`config.mk`:
```
export PLATFORM = asap7
export DESIGN_NAME = pll_serial_loader
export DESIGN_NICKNAME = d
export VERILOG_FILES = /design/src/rtl/pll_serial_loader.sv
export SDC_FILE = /design/constraint.sdc
export NUM_CORES = 1
export LEC_CHECK = 0
export BUFFER_PORTS_ARGS = -buffer_cell BUFx4_ASAP7_75t_R
export CAP_MARGIN = 20
export CORE_MARGIN = 1
export CORE_UTILIZATION = 50
export CORNER = BC
export DETAILED_ROUTE_END_ITERATION = 8
export GPL_ROUTABILITY_DRIVEN = 0
export PLACE_DENSITY = 0.78
export SLEW_MARGIN = 20
export SYNTH_ARGS = -nofsm -noshare
export SYNTH_HDL_FRONTEND = slang
export SYNTH_SLANG_ARGS = --single-unit
```
`constraint.sdc`:
```
# times in ps, capacitances in fF
create_clock -name clk -period 190 [get_ports clk]
set_clock_uncertainty 15 [all_clocks]
set_input_delay 47.5 -clock clk [delete_from_list [all_inputs] [get_ports clk]]
set_output_delay 47.5 -clock clk [all_outputs]
set_load 1 [all_outputs]
```
`src/rtl/pll_serial_loader.sv`:
```
`default_nettype none
// pll_serial_loader: host-written word file shifted out MSB-first on sdo/sclk/csb, one csb frame per word.
// Optional PLL_LOADER_AUTOSTART_EN issues one sequence on the first clk after reset release. Rev 1.0
module pll_serial_loader #(
  parameter int WORD_W    = 24,
  parameter int NUM_WORDS = 3,
  parameter int ADDR_W    = 2,
  parameter int CLK_DIV   = 1,
  parameter int GAP_HP    = 2,
  parameter logic [NUM_WORDS*WORD_W-1:0] INIT_WORDS = {24'h409C22, 24'h8FF980, 24'h3000C9}
) (
  input  logic              clk,
  input  logic              rset_n,
  input  logic              wr_en,
  input  logic [ADDR_W-1:0] wr_addr,
  input  logic [WORD_W-1:0] wr_data,
  input  logic              start,
  output logic              busy,
  output logic              done,
  output logic              sdo,
  output logic              sclk,
  output logic              csb
);

  localparam int HP_MAX = (2 * WORD_W > GAP_HP) ? 2 * WORD_W : GAP_HP;
  localparam int HP_W   = $clog2(HP_MAX + 1);
  localparam int DIV_W  = (CLK_DIV > 1) ? $clog2(CLK_DIV) : 1;
  localparam logic [ADDR_W:0]   NUM_WORDS_C = NUM_WORDS[ADDR_W:0];
  localparam logic [ADDR_W-1:0] LAST_WORD   = ADDR_W'(NUM_WORDS - 1);
  localparam logic [HP_W-1:0]   SHIFT_LAST  = HP_W'(2 * WORD_W - 1);
  localparam logic [HP_W-1:0]   GAP_LAST    = HP_W'(GAP_HP - 1);
  localparam logic [DIV_W-1:0]  DIV_LAST    = DIV_W'(CLK_DIV - 1);

  typedef enum logic [2:0] {IDLE, SETUP, SHIFT, HOLD, GAP} state_t;

  state_t              state, state_n;
  logic [DIV_W-1:0]    div_cnt, div_n;
  logic [HP_W-1:0]     hp_cnt, hp_n;
  logic [ADDR_W-1:0]   word_idx, word_n;
  logic [WORD_W-1:0]   shreg, shreg_n;
  logic                sclk_n, csb_n, busy_n, done_n;
  logic [WORD_W-1:0]   regs [NUM_WORDS];
  logic                start_eff, write_ok, half_end;
  logic [WORD_W-1:0]   first_word, next_word;

`ifdef PLL_LOADER_AUTOSTART_EN
  logic auto_pend;
  always_ff @(posedge clk or negedge rset_n) begin
    if (!rset_n) auto_pend <= 1'b1;
    else         auto_pend <= 1'b0;
  end
  assign start_eff = start | auto_pend;
`else
  assign start_eff = start;
`endif

  assign write_ok = (state == IDLE) && wr_en && ({1'b0, wr_addr} < NUM_WORDS_C);
  // A write in the same cycle as start must be the value that goes out.
  assign first_word = (write_ok && wr_addr == '0) ? wr_data : regs[0];
  assign next_word  = regs[word_idx + ADDR_W'(1)];
  assign half_end   = (div_cnt == DIV_LAST);
  assign sdo        = shreg[WORD_W-1];

  always_ff @(posedge clk or negedge rset_n) begin
    if (!rset_n) begin
      for (int i = 0; i < NUM_WORDS; i++) regs[i] <= INIT_WORDS[i*WORD_W +: WORD_W];
    end else if (write_ok) begin
      regs[wr_addr] <= wr_data;
    end
  end

  always_ff @(posedge clk or negedge rset_n) begin
    if (!rset_n) begin
      state    <= IDLE;
      div_cnt  <= '0;
      hp_cnt   <= '0;
      word_idx <= '0;
      shreg    <= '0;
      sclk     <= 1'b0;
      csb      <= 1'b1;
      busy     <= 1'b0;
      done     <= 1'b0;
    end else begin
      state    <= state_n;
      div_cnt  <= div_n;
      hp_cnt   <= hp_n;
      word_idx <= word_n;
      shreg    <= shreg_n;
      sclk     <= sclk_n;
      csb      <= csb_n;
      busy     <= busy_n;
      done     <= done_n;
    end
  end

  always_comb begin
    state_n = state;
    div_n   = div_cnt;
    hp_n    = hp_cnt;
    word_n  = word_idx;
    shreg_n = shreg;
    sclk_n  = sclk;
    csb_n   = csb;
    done_n  = 1'b0;

    if (state == IDLE) begin
      div_n   = '0;
      hp_n    = '0;
      sclk_n  = 1'b0;
      csb_n   = 1'b1;
      shreg_n = '0;
      if (start_eff) begin
        state_n = SETUP;
        word_n  = '0;
        shreg_n = first_word;
        csb_n   = 1'b0;
      end
    end else begin
      div_n = half_end ? '0 : div_cnt + DIV_W'(1);
      if (half_end) begin
        unique case (state)
          SETUP: begin
            state_n = SHIFT;
            hp_n    = '0;
            sclk_n  = 1'b1;
          end
          SHIFT: begin
            if (hp_cnt == SHIFT_LAST) begin
              state_n = HOLD;
              hp_n    = '0;
              sclk_n  = 1'b0;
            end else begin
              hp_n   = hp_cnt + HP_W'(1);
              sclk_n = ~sclk;
              // Even half-periods are the high half; leaving one is the falling edge.
              if (!hp_cnt[0]) shreg_n = {shreg[WORD_W-2:0], 1'b0};
            end
          end
          HOLD: begin
            state_n = GAP;
            hp_n    = '0;
            csb_n   = 1'b1;
            shreg_n = '0;
          end
          GAP: begin
            if (hp_cnt == GAP_LAST) begin
              hp_n = '0;
              if (word_idx != LAST_WORD) begin
                state_n = SETUP;
                word_n  = word_idx + ADDR_W'(1);
                shreg_n = next_word;
                csb_n   = 1'b0;
              end else begin
                state_n = IDLE;
                done_n  = 1'b1;
              end
            end else begin
              hp_n = hp_cnt + HP_W'(1);
            end
          end
          default: state_n = IDLE;
        endcase
      end
    end
    busy_n = (state_n != IDLE);
  end

endmodule
`default_nettype wire
```
==> impl_metrics.env, run 1 <==
export IMPL_status="finished with violations"
export IMPL_failed_checks="negative setup slack"
export IMPL_io_pins=35
export IMPL_worst_slew_pin_slew_ps=63.4
export IMPL_fill_cells=786
export IMPL_cts_tree="done"
export IMPL_ys_ff_latch=111
export IMPL_ant_nets=0
export IMPL_crit_required_ps=221
export IMPL_diodes=0
export IMPL_die_area_um2=240
export IMPL_m4WireLength_um=248
export IMPL_syn_inst=651
export IMPL_dp_hpwl_mm=1.39
export IMPL_wl_per_cell_um=2.15
export IMPL_grt_pass1_vias=6546
export IMPL_period_share_pct=118
export IMPL_clk_latency_ps=50
export IMPL_io_buffers=34
export IMPL_nNetsFinal=931
export IMPL_clockBufferDepth=2
export IMPL_powerDensity_mw_per_mm2=11000
export IMPL_cts_buffers=9
export IMPL_synth_area_um2=91.2
export IMPL_relSlewSlack_pct=80.2
export IMPL_hold_viol=0
export IMPL_holdWs_ps=9.08
export IMPL_cts_num_sinks=111
export IMPL_drt_iter0_drc=186
export IMPL_maxCapViolCount=0
export IMPL_fin_ws_ps=-34.2
export IMPL_m3_length_mm=1.15
export IMPL_remaining_drc_errors=0
export IMPL_h_tree_depth=3
export IMPL_cts_clk_slew_worst_paths_ps=23
export IMPL_rows=49
export IMPL_power_leakage_nw=88.3
export IMPL_grt_pass1_wl_mm=3.28
export IMPL_vdd_drop_max_mv=5.89
export IMPL_power_total_w=0.00133
export IMPL_via_count=7257
export IMPL_min_period_ps=224
export IMPL_synth_cell_type_count=37
export IMPL_drive_gt1_share_pct=43.8
export IMPL_finalMaxSlewViolations=0
export IMPL_coreArea_um2=178
export IMPL_crit_arrival_ps=256
export IMPL_synthFlopType="DFFASRHQNx1"
export IMPL_finalSetupViolCount=102
export IMPL_track_usage_pct=10.4
export IMPL_yosysSeqAreaShare_pct=46.2
export IMPL_firstDrtPassIters=4
export IMPL_crit_path_start_kind="register"
export IMPL_grt_max_degree=26
export IMPL_initial_utilization_pct=51.2
export IMPL_synthArstFlopShare_pct=100
export IMPL_max_freq_mhz=4460
export IMPL_dieHeight_um=15.5
export IMPL_die_w_um=15.5
export IMPL_crit_path_end_kind="register"
export IMPL_syn_to_final_growth_pct=33.0
export IMPL_routed_top_layer="M5"
export IMPL_syn_avg_cell_area_um2=0.140
export IMPL_rsz0062_at_grt="true"
export IMPL_via_per_inst=7.23
export IMPL_crit_fanout=23
export IMPL_gr_total_overflow=0
export IMPL_ys_warn_count=1
export IMPL_final_cell_mix="111 x DFFASRHQNx1, 111 x TIEHIx1, 83 x AO21x1"
export IMPL_worstSetupPathType="reg2reg"
export IMPL_wl_m2_um=697
export IMPL_drt_wl_total_mm=2.15
export IMPL_root_buffer="BUFx4"
export IMPL_hold_path_class="in2async"
==> final cells by class <==
class | count | area, um2 | area share (%)
clock inverter | 2 | 0.190 | 0.156
multi-input combinational | 411 | 44.6 | 36.8
clock buffer | 14 | 1.92 | 1.59
tie | 111 | 4.86 | 4.00
inverter | 78 | 3.51 | 2.90
sequential | 111 | 42.1 | 34.7
timing repair buffer | 179 | 21.3 | 17.5
tap | 98 | 2.86 | 2.36
==> per-stage QoR <==
stage	worst slack [ps]	cells	utilization (%)	cell area, um2	setup TNS (ps)
2_1_floorplan	-20.7	761	-	98.5	-724
3_3_place_gp	-20.6	922	61.0	109	-975
3_5_place_dp	-24.0	922	61.0	109	-1162
4_1_cts	-23.0	991	66.3	118	-1370
5_1_grt	-34.8	1004	68.2	121	-1937
6_report	-34.2	1004	68.2	121	-1693
==> power breakdown <==
group | switching [W] | total [W] | internal [W] | leakage (nW)
sequential | 0.00000319 | 0.000668 | 0.000664 | 13.4
clock | 0.000293 | 0.000563 | 0.000270 | 1.79
combinational | 0.0000613 | 0.000102 | 0.0000403 | 73.2
==> registers in the layout, summed over array words and instances, names as in the netlist <==
signal,flops
done,1
shreg,24
busy,1
sclk,1
csb,1
state,3
hp_cnt,6
regs,72
word_idx,2
==> repair_timing <==
action,in CTS,in global routing
endpoints found under the hold margin,70,0
pin swaps,23,39
setup endpoints to repair,103,107
gates cloned,10,5
setup buffers,16,9
resized for setup,37,43
hold buffers,27,0
==> kinds of logic (layout without fill, tap and decap cells) <==
logic type	Yosys count	in the layout	synth area share [%]
compound gates	209	209	24.8
simple gates	199	200	19.8
buf+inv	129	273	8.88
flops	111	111	46.2
xor+xnor	2	2	0.352
other cells	1	111	0.0480
==> metal layers <==
| layer | vias to the layer above | GRT usage, % |
|---|---|---|
| M1 | 2626 | - |
| M2 | 4007 | 23.5 |
| M7 | - | 0 |
| M4 | 50 | 2.19 |
| M5 | 0 | 2.56 |
| M6 | 0 | 0 |
| M3 | 574 | 22.3 |
==> path summary, 6_finish.rpt <==
check,slack (ps),end,cells past startpoint,start
setup / recovery,-34,shreg[20]$_DFFE_PN0P_,6,state[1]$_DFF_PN0_
hold / removal,9,sclk$_DFFE_PN0P_,3,rset_n
setup reg to reg,-34,shreg[20]$_DFFE_PN0P_,6,state[1]$_DFF_PN0_
hold reg to reg,25,shreg[2]$_DFFE_PN0P_,1,shreg[2]$_DFFE_PN0P_
max in group asynchronous,80,regs[54]$_DFFE_PN1P_,4,rset_n
min in group clk,10,regs[7]$_DFFE_PN0P_,3,wr_data[7]
==> critical path, stage by stage, from the launching register on <==
cell and delay [ps]:
DFFASRHQNx1 45, BUFx6f 19, AND2x6 22, OA211x2 36
AO33x2 30, AO32x1 23, OA21x2 17
==> synthesized netlist by cell type (all sizes together), types with 2 or more instances <==
cell | count | area [um2]
OR3 | 30 | 2.62
AO32 | 19 | 2.22
XOR2 | 2 | 0.321
AND2 | 30 | 2.74
OA211 | 26 | 3.03
AND3 | 9 | 0.802
OR4 | 2 | 0.219
NOR2 | 55 | 4.81
AOI221 | 2 | 0.408
AND4 | 7 | 0.729
OAI21 | 23 | 2.68
OR2 | 32 | 2.80
AOI22 | 4 | 0.583
OA21 | 24 | 2.45
AO21 | 85 | 7.44
INV | 78 | 3.47
BUF | 51 | 4.62
DFFASRHQN | 111 | 42.1
AO33 | 19 | 2.77
OR5 | 2 | 0.233
AOI21 | 2 | 0.233
NAND2 | 31 | 2.77
AO221 | 3 | 0.437
Power figures use the tool's default switching activity.
==> run 2, diff against run 1 <==
- PLACE_DENSITY: 0.78 -> 0.72
- SETUP_SLACK_MARGIN: unset -> 2.0
==> run 2 against run 1 <==
Compared with the run above: the run still ends with negative setup slack unresolved; sequential cell count unchanged; sequential share of layout area increased by 0.73 points; wire length shrank 2.3%; die area unchanged; cell count shrank 1.4%; count of clock-buffer cells in the layout did not move; sequential power hardly changed; first-iteration DRC count decreased by 2.7%; global-route usage is 0.30 points higher; final area fell by 2.1%; core utilization down 1.4 points.
==> impl_metrics.env, run 2 (same netlist as run 1, synthesis figures left out) <==
export IMPL_maxCapViolCount=0
export IMPL_via_per_inst=7.19
export IMPL_io_buffers=34
export IMPL_top_usage_layer="M3"
export IMPL_rr_worst_depth=7
export IMPL_fin_ws_ps=-26.7
export IMPL_clk_latency_ps=51
export IMPL_syn_to_final_growth_pct=30.3
export IMPL_vdd_drop_max_mv=3.81
export IMPL_rows=49
export IMPL_crit_fanout=21
export IMPL_largest_reg_flops=72
export IMPL_min_period_ps=217
export IMPL_finalMaxSlewViolations=0
export IMPL_remaining_drc_errors=0
export IMPL_final_cell_mix="111 x DFFASRHQNx1, 111 x TIEHIx1, 83 x AO21x1"
export IMPL_power_leakage_nw=84.9
export IMPL_h_tree_depth=3
export IMPL_drt_iter0_drc=181
export IMPL_nNetsFinal=917
export IMPL_grt_max_degree=41
export IMPL_firstDrtPassIters=4
export IMPL_drive_gt1_share_pct=42.6
export IMPL_cts_buffers=9
export IMPL_crit_arrival_ps=249
export IMPL_dp_cells=917
export IMPL_stdcell_count=990
export IMPL_finalSetupViolCount=103
export IMPL_track_usage_pct=10.7
export IMPL_status="finished with violations"
export IMPL_ant_nets=0
export IMPL_die_area_um2=240
export IMPL_setup_tns_ps=-1329
export IMPL_root_buffer="BUFx4"
export IMPL_die_w_um=15.5
export IMPL_use_m2_pct=23.0
export IMPL_hold_path_class="in2async"
export IMPL_dp_hpwl_mm=1.35
export IMPL_drt_wl_total_mm=2.10
export IMPL_dieHeight_um=15.5
export IMPL_holdWs_ps=7.26
export IMPL_clockBufferDepth=2
export IMPL_grtUsagem3_pct=23.8
export IMPL_failed_checks="negative setup slack"
export IMPL_initial_utilization_pct=51.2
export IMPL_top_register="regs"
export IMPL_coreArea_um2=178
export IMPL_powerDensity_mw_per_mm2=10700
export IMPL_period_share_pct=114
export IMPL_worstSetupPathType="reg2reg"
export IMPL_cts_num_sinks=111
export IMPL_relSlewSlack_pct=75.0
export IMPL_cts_tree="done"
export IMPL_gr_total_overflow=0
export IMPL_crit_path_start_kind="register"
export IMPL_io_pins=35
export IMPL_via_count=7120
export IMPL_diodes=0
export IMPL_cts_clk_slew_worst_paths_ps=24
export IMPL_hold_viol=0
export IMPL_m4_usage_pct=2.94
export IMPL_largestRegisters="regs: 72 flops, shreg: 24 flops, hp_cnt: 6 flops"
export IMPL_crit_path_end_kind="register"
export IMPL_max_freq_mhz=4610
export IMPL_wl_per_cell_um=2.13
export IMPL_grt_pass1_vias=6706
export IMPL_crit_required_ps=222
export IMPL_worst_slew_pin_slew_ps=80.0
export IMPL_grt_pass1_wl_mm=3.35
export IMPL_rsz0062_at_grt="true"
==> run 2: through the flow <==
stage / util, % / power (W) / cell area (um2) / setup slack [ps]
6_report: 66.8 / 0.00127 / 119 / -26.7
5_1_grt: 66.8 / 0.00130 / 119 / -29.3
4_1_cts: 65.9 / 0.00127 / 117 / -23.6
3_5_place_dp: 60.6 / 0.000774 / 108 / -25.9
3_3_place_gp: 60.6 / 0.000773 / 108 / -23.1
2_1_floorplan: - / 0.000719 / 98.6 / -20.7
==> run 2: repair_timing <==
item / in CTS / in global routing
hold endpoints to repair: 59 / 0
setup buffers: 12 / 8
setup endpoints to repair: 107 / 108
hold buffers: 25 / 0
resized for setup: 61 / 25
gates cloned: 13 / 1
pin swaps: 22 / 13
==> run 2: layout make-up <==
type	count	area, um2
Tie cell	111	4.86
Sequential cell	111	42.1
Inverter	78	3.50
Multi-Input combinational cell	411	44.5
Timing Repair Buffer	165	19.2
Clock inverter	2	0.146
Fill cell	886	59.1
Clock buffer	14	1.65
Tap cell	98	2.86
==> run 2: per-layer routing <==
metal  wire [um]  vias to the layer above
M6             0                        0
M5            42                        0
M1             -                     2599
M2           713                     3993
M4           221                       43
M7             0                        -
M3          1130                      485
==> run 2: report_power, final <==
group          switching [W]  internal [W]   total, W
registers         0.00000308      0.000664   0.000667
clock network       0.000286      0.000216   0.000501
logic              0.0000597     0.0000376  0.0000973
==> run 2: final timing paths <==
kind | slack (ps) | from | endpoint
max | -27 | state[1]$_DFF_PN0_ | shreg[20]$_DFFE_PN0P_
min | 7 | rset_n | regs[70]$_DFFE_PN0P_
max reg2reg | -27 | state[1]$_DFF_PN0_ | shreg[20]$_DFFE_PN0P_
min reg2reg | 24 | shreg[1]$_DFFE_PN0P_ | shreg[1]$_DFFE_PN0P_
max in group asynchronous | 99 | rset_n | regs[32]$_DFFE_PN1P_
min in group clk | 9 | wr_data[11] | regs[35]$_DFFE_PN1P_
==> run 2: critical path, stage by stage (launching register included) <==
cell	delay, ps
DFFASRHQNx1	48
BUFx6f	18
NAND3x2	8
OR4x2	38
BUFx12f	21
OR2x2	20
AO32x1	21
OA21x2	17
==> run 3, diff against run 2 <==
- PLACE_DENSITY: 0.72 -> 0.83
==> run 3 against run 2 <==
Compared with the run above: the run still ends with negative setup slack unresolved; non-clock buffer count rose by 17; clock power up 4%; wire length grew 5.9%; combinational power up 8%; first-iteration DRC count increased by 39%; worst hold slack barely moved; largest power group unchanged; highest routed layer unchanged.
==> impl_metrics.env, run 3 (same netlist as run 1, synthesis figures left out) <==
export IMPL_status="finished with violations"
export IMPL_failed_checks="negative setup slack"
export IMPL_root_buffer="BUFx4"
export IMPL_finalMaxSlewViolations=0
export IMPL_gr_total_overflow=0
export IMPL_hold_path_class="in2async"
export IMPL_h_tree_depth=3
export IMPL_min_period_ps=214
export IMPL_crit_required_ps=213
export IMPL_crit_path_end_kind="register"
export IMPL_nNetsFinal=937
export IMPL_drt_iter0_drc=252
export IMPL_clk_latency_ps=52
export IMPL_rsz0062_at_grt="true"
export IMPL_dp_hpwl_mm=1.39
export IMPL_final_cell_mix="111 x DFFASRHQNx1, 111 x TIEHIx1, 83 x AO21x1"
export IMPL_max_freq_mhz=4680
export IMPL_fin_ws_ps=-23.8
export IMPL_crit_fanout=9
export IMPL_fin_area_um2=121
export IMPL_die_w_um=15.5
export IMPL_rows=49
export IMPL_crit_arrival_ps=237
export IMPL_drive_gt1_share_pct=43.4
export IMPL_crit_path_start_kind="register"
export IMPL_diodes=0
export IMPL_worst_slew_pin_slew_ps=57.9
export IMPL_cts_buffers=9
export IMPL_worstSetupPathType="reg2reg"
export IMPL_initial_utilization_pct=51.2
export IMPL_cts_clk_slew_worst_paths_ps=24
export IMPL_powerDensity_mw_per_mm2=10700
export IMPL_maxCapViolCount=0
export IMPL_cpPeakStageDelay_ps=45
export IMPL_via_per_inst=7.27
export IMPL_largest_reg_flops=72
export IMPL_vdd_drop_max_mv=5.36
export IMPL_cts_tree="done"
export IMPL_cp_slowest_cell="DFFASRHQNx1"
export IMPL_dpl_instance_area_um2=109
export IMPL_hold_viol=0
export IMPL_grt_pass1_wl_mm=3.49
export IMPL_clockBufferDepth=2
export IMPL_firstDrtPassIters=4
export IMPL_cts_num_sinks=111
export IMPL_coreArea_um2=178
export IMPL_wl_per_cell_um=2.21
export IMPL_top_register="regs"
export IMPL_via_count=7344
export IMPL_cpLargestDelayFamily="simple AND/OR/NAND/NOR gates"
export IMPL_io_pins=35
export IMPL_period_share_pct=113
export IMPL_final_util_pct=67.8
export IMPL_drt_wl_total_mm=2.23
export IMPL_crit_buf_inv=2
export IMPL_grt_max_degree=22
export IMPL_io_buffers=34
export IMPL_grt_pass1_vias=6697
export IMPL_power_leakage_nw=86.6
export IMPL_dieHeight_um=15.5
export IMPL_finalSetupViolCount=100
export IMPL_remaining_drc_errors=0
export IMPL_path_cells="BUFx6f, NAND3x2, OR4x2, BUFx3, NAND2x1, AO32x1, OA21x2"
export IMPL_dpl_worst_slack_ps=-23.2
export IMPL_largestRegisters="regs: 72 flops, shreg: 24 flops, hp_cnt: 6 flops"
export IMPL_track_usage_pct=11.4
export IMPL_die_area_um2=240
export IMPL_relSlewSlack_pct=81.9
export IMPL_ant_nets=0
export IMPL_syn_to_final_growth_pct=32.3
[run 3: cell types whose count changed in the layout (fill, tap and decap cells not counted), sizes merged]
cell / previous run / this run
BUF: 179 / 195
OR3: 30 / 31
OR4: 2 / 3
CKINVDC: 0 / 1
AND2: 30 / 31
[run 3: area by class of cell]
class | count | area (um2)
clock inverters | 3 | 0.481
inverters | 78 | 3.57
flip-flops and latches | 111 | 42.1
fillers | 800 | 57.3
clock buffers | 13 | 1.62
repair buffers | 182 | 20.6
tie cells | 111 | 4.86
multi-input cells | 414 | 44.5
well taps | 98 | 2.86
[run 3: path summary, 6_finish.rpt]
path                                            from                 endpoint  slack, ps  depth (start not counted)
min in group clk                         wr_data[19]     regs[19]$_DFFE_PN0P_          8                          3
worst max-delay path              state[0]$_DFF_PN0_     shreg[8]$_DFFE_PN0P_        -24                          7
worst max register to register    state[0]$_DFF_PN0_     shreg[8]$_DFFE_PN0P_        -24                          7
worst min register to register  shreg[2]$_DFFE_PN0P_     shreg[2]$_DFFE_PN0P_         24                          1
max in group asynchronous                     rset_n  word_idx[0]$_DFFE_PN0P_         86                          5
worst min-delay path                          rset_n      regs[1]$_DFFE_PN1P_          7                          3
[run 3: worst register-to-register path, delay by kind of cell, from the launching register on]
kind / cells / stage delay (ps)
AO/OA/AOI/OAI: 2 / 35
AND/OR/NAND/NOR: 3 / 64
flip-flops: 1 / 45
buffers and inverters: 2 / 43
[run 3: metrics by stage]
stage | total power (W) | hold slack [ps] | setup TNS [ps] | cells
2_1_floorplan | 0.000719 | 6.71 | -724 | 761
3_3_place_gp | 0.000778 | 22.8 | -731 | 928
3_5_place_dp | 0.000778 | 23.1 | -812 | 928
4_1_cts | 0.00129 | 6.89 | -855 | 1005
5_1_grt | 0.00132 | 6.13 | -1491 | 1010
6_report | 0.00129 | 7.27 | -1216 | 1010
[run 3: metal layers]
layer | track usage (%) | wire (um)
M4 | 3.12 | 364
M5 | 2.97 | 50
M3 | 23.0 | 1130
M2 | 26.8 | 686
M7 | 0 | 0
M6 | 0 | 0
[run 3: where the power goes]
| part | total (W) | switching, W | internal, W | leakage (nW) |
|---|---|---|---|---|
| Sequential | 0.000668 | 0.00000350 | 0.000664 | 13.4 |
| Clock | 0.000519 | 0.000299 | 0.000220 | 1.50 |
| Combinational | 0.000105 | 0.0000631 | 0.0000416 | 71.7 |
| Total | 0.00129 | 0.000366 | 0.000926 | 86.6 |
[run 3: what timing repair did]
item                                    in CTS  in global routing
hold buffers                                27                  0
pin swaps                                   22                  9
cloned                                      20                  0
endpoints found under the setup margin     109                108
endpoints found under the hold margin       59                  0
setup buffers                               14                  5
gates resized for setup                     86                 14
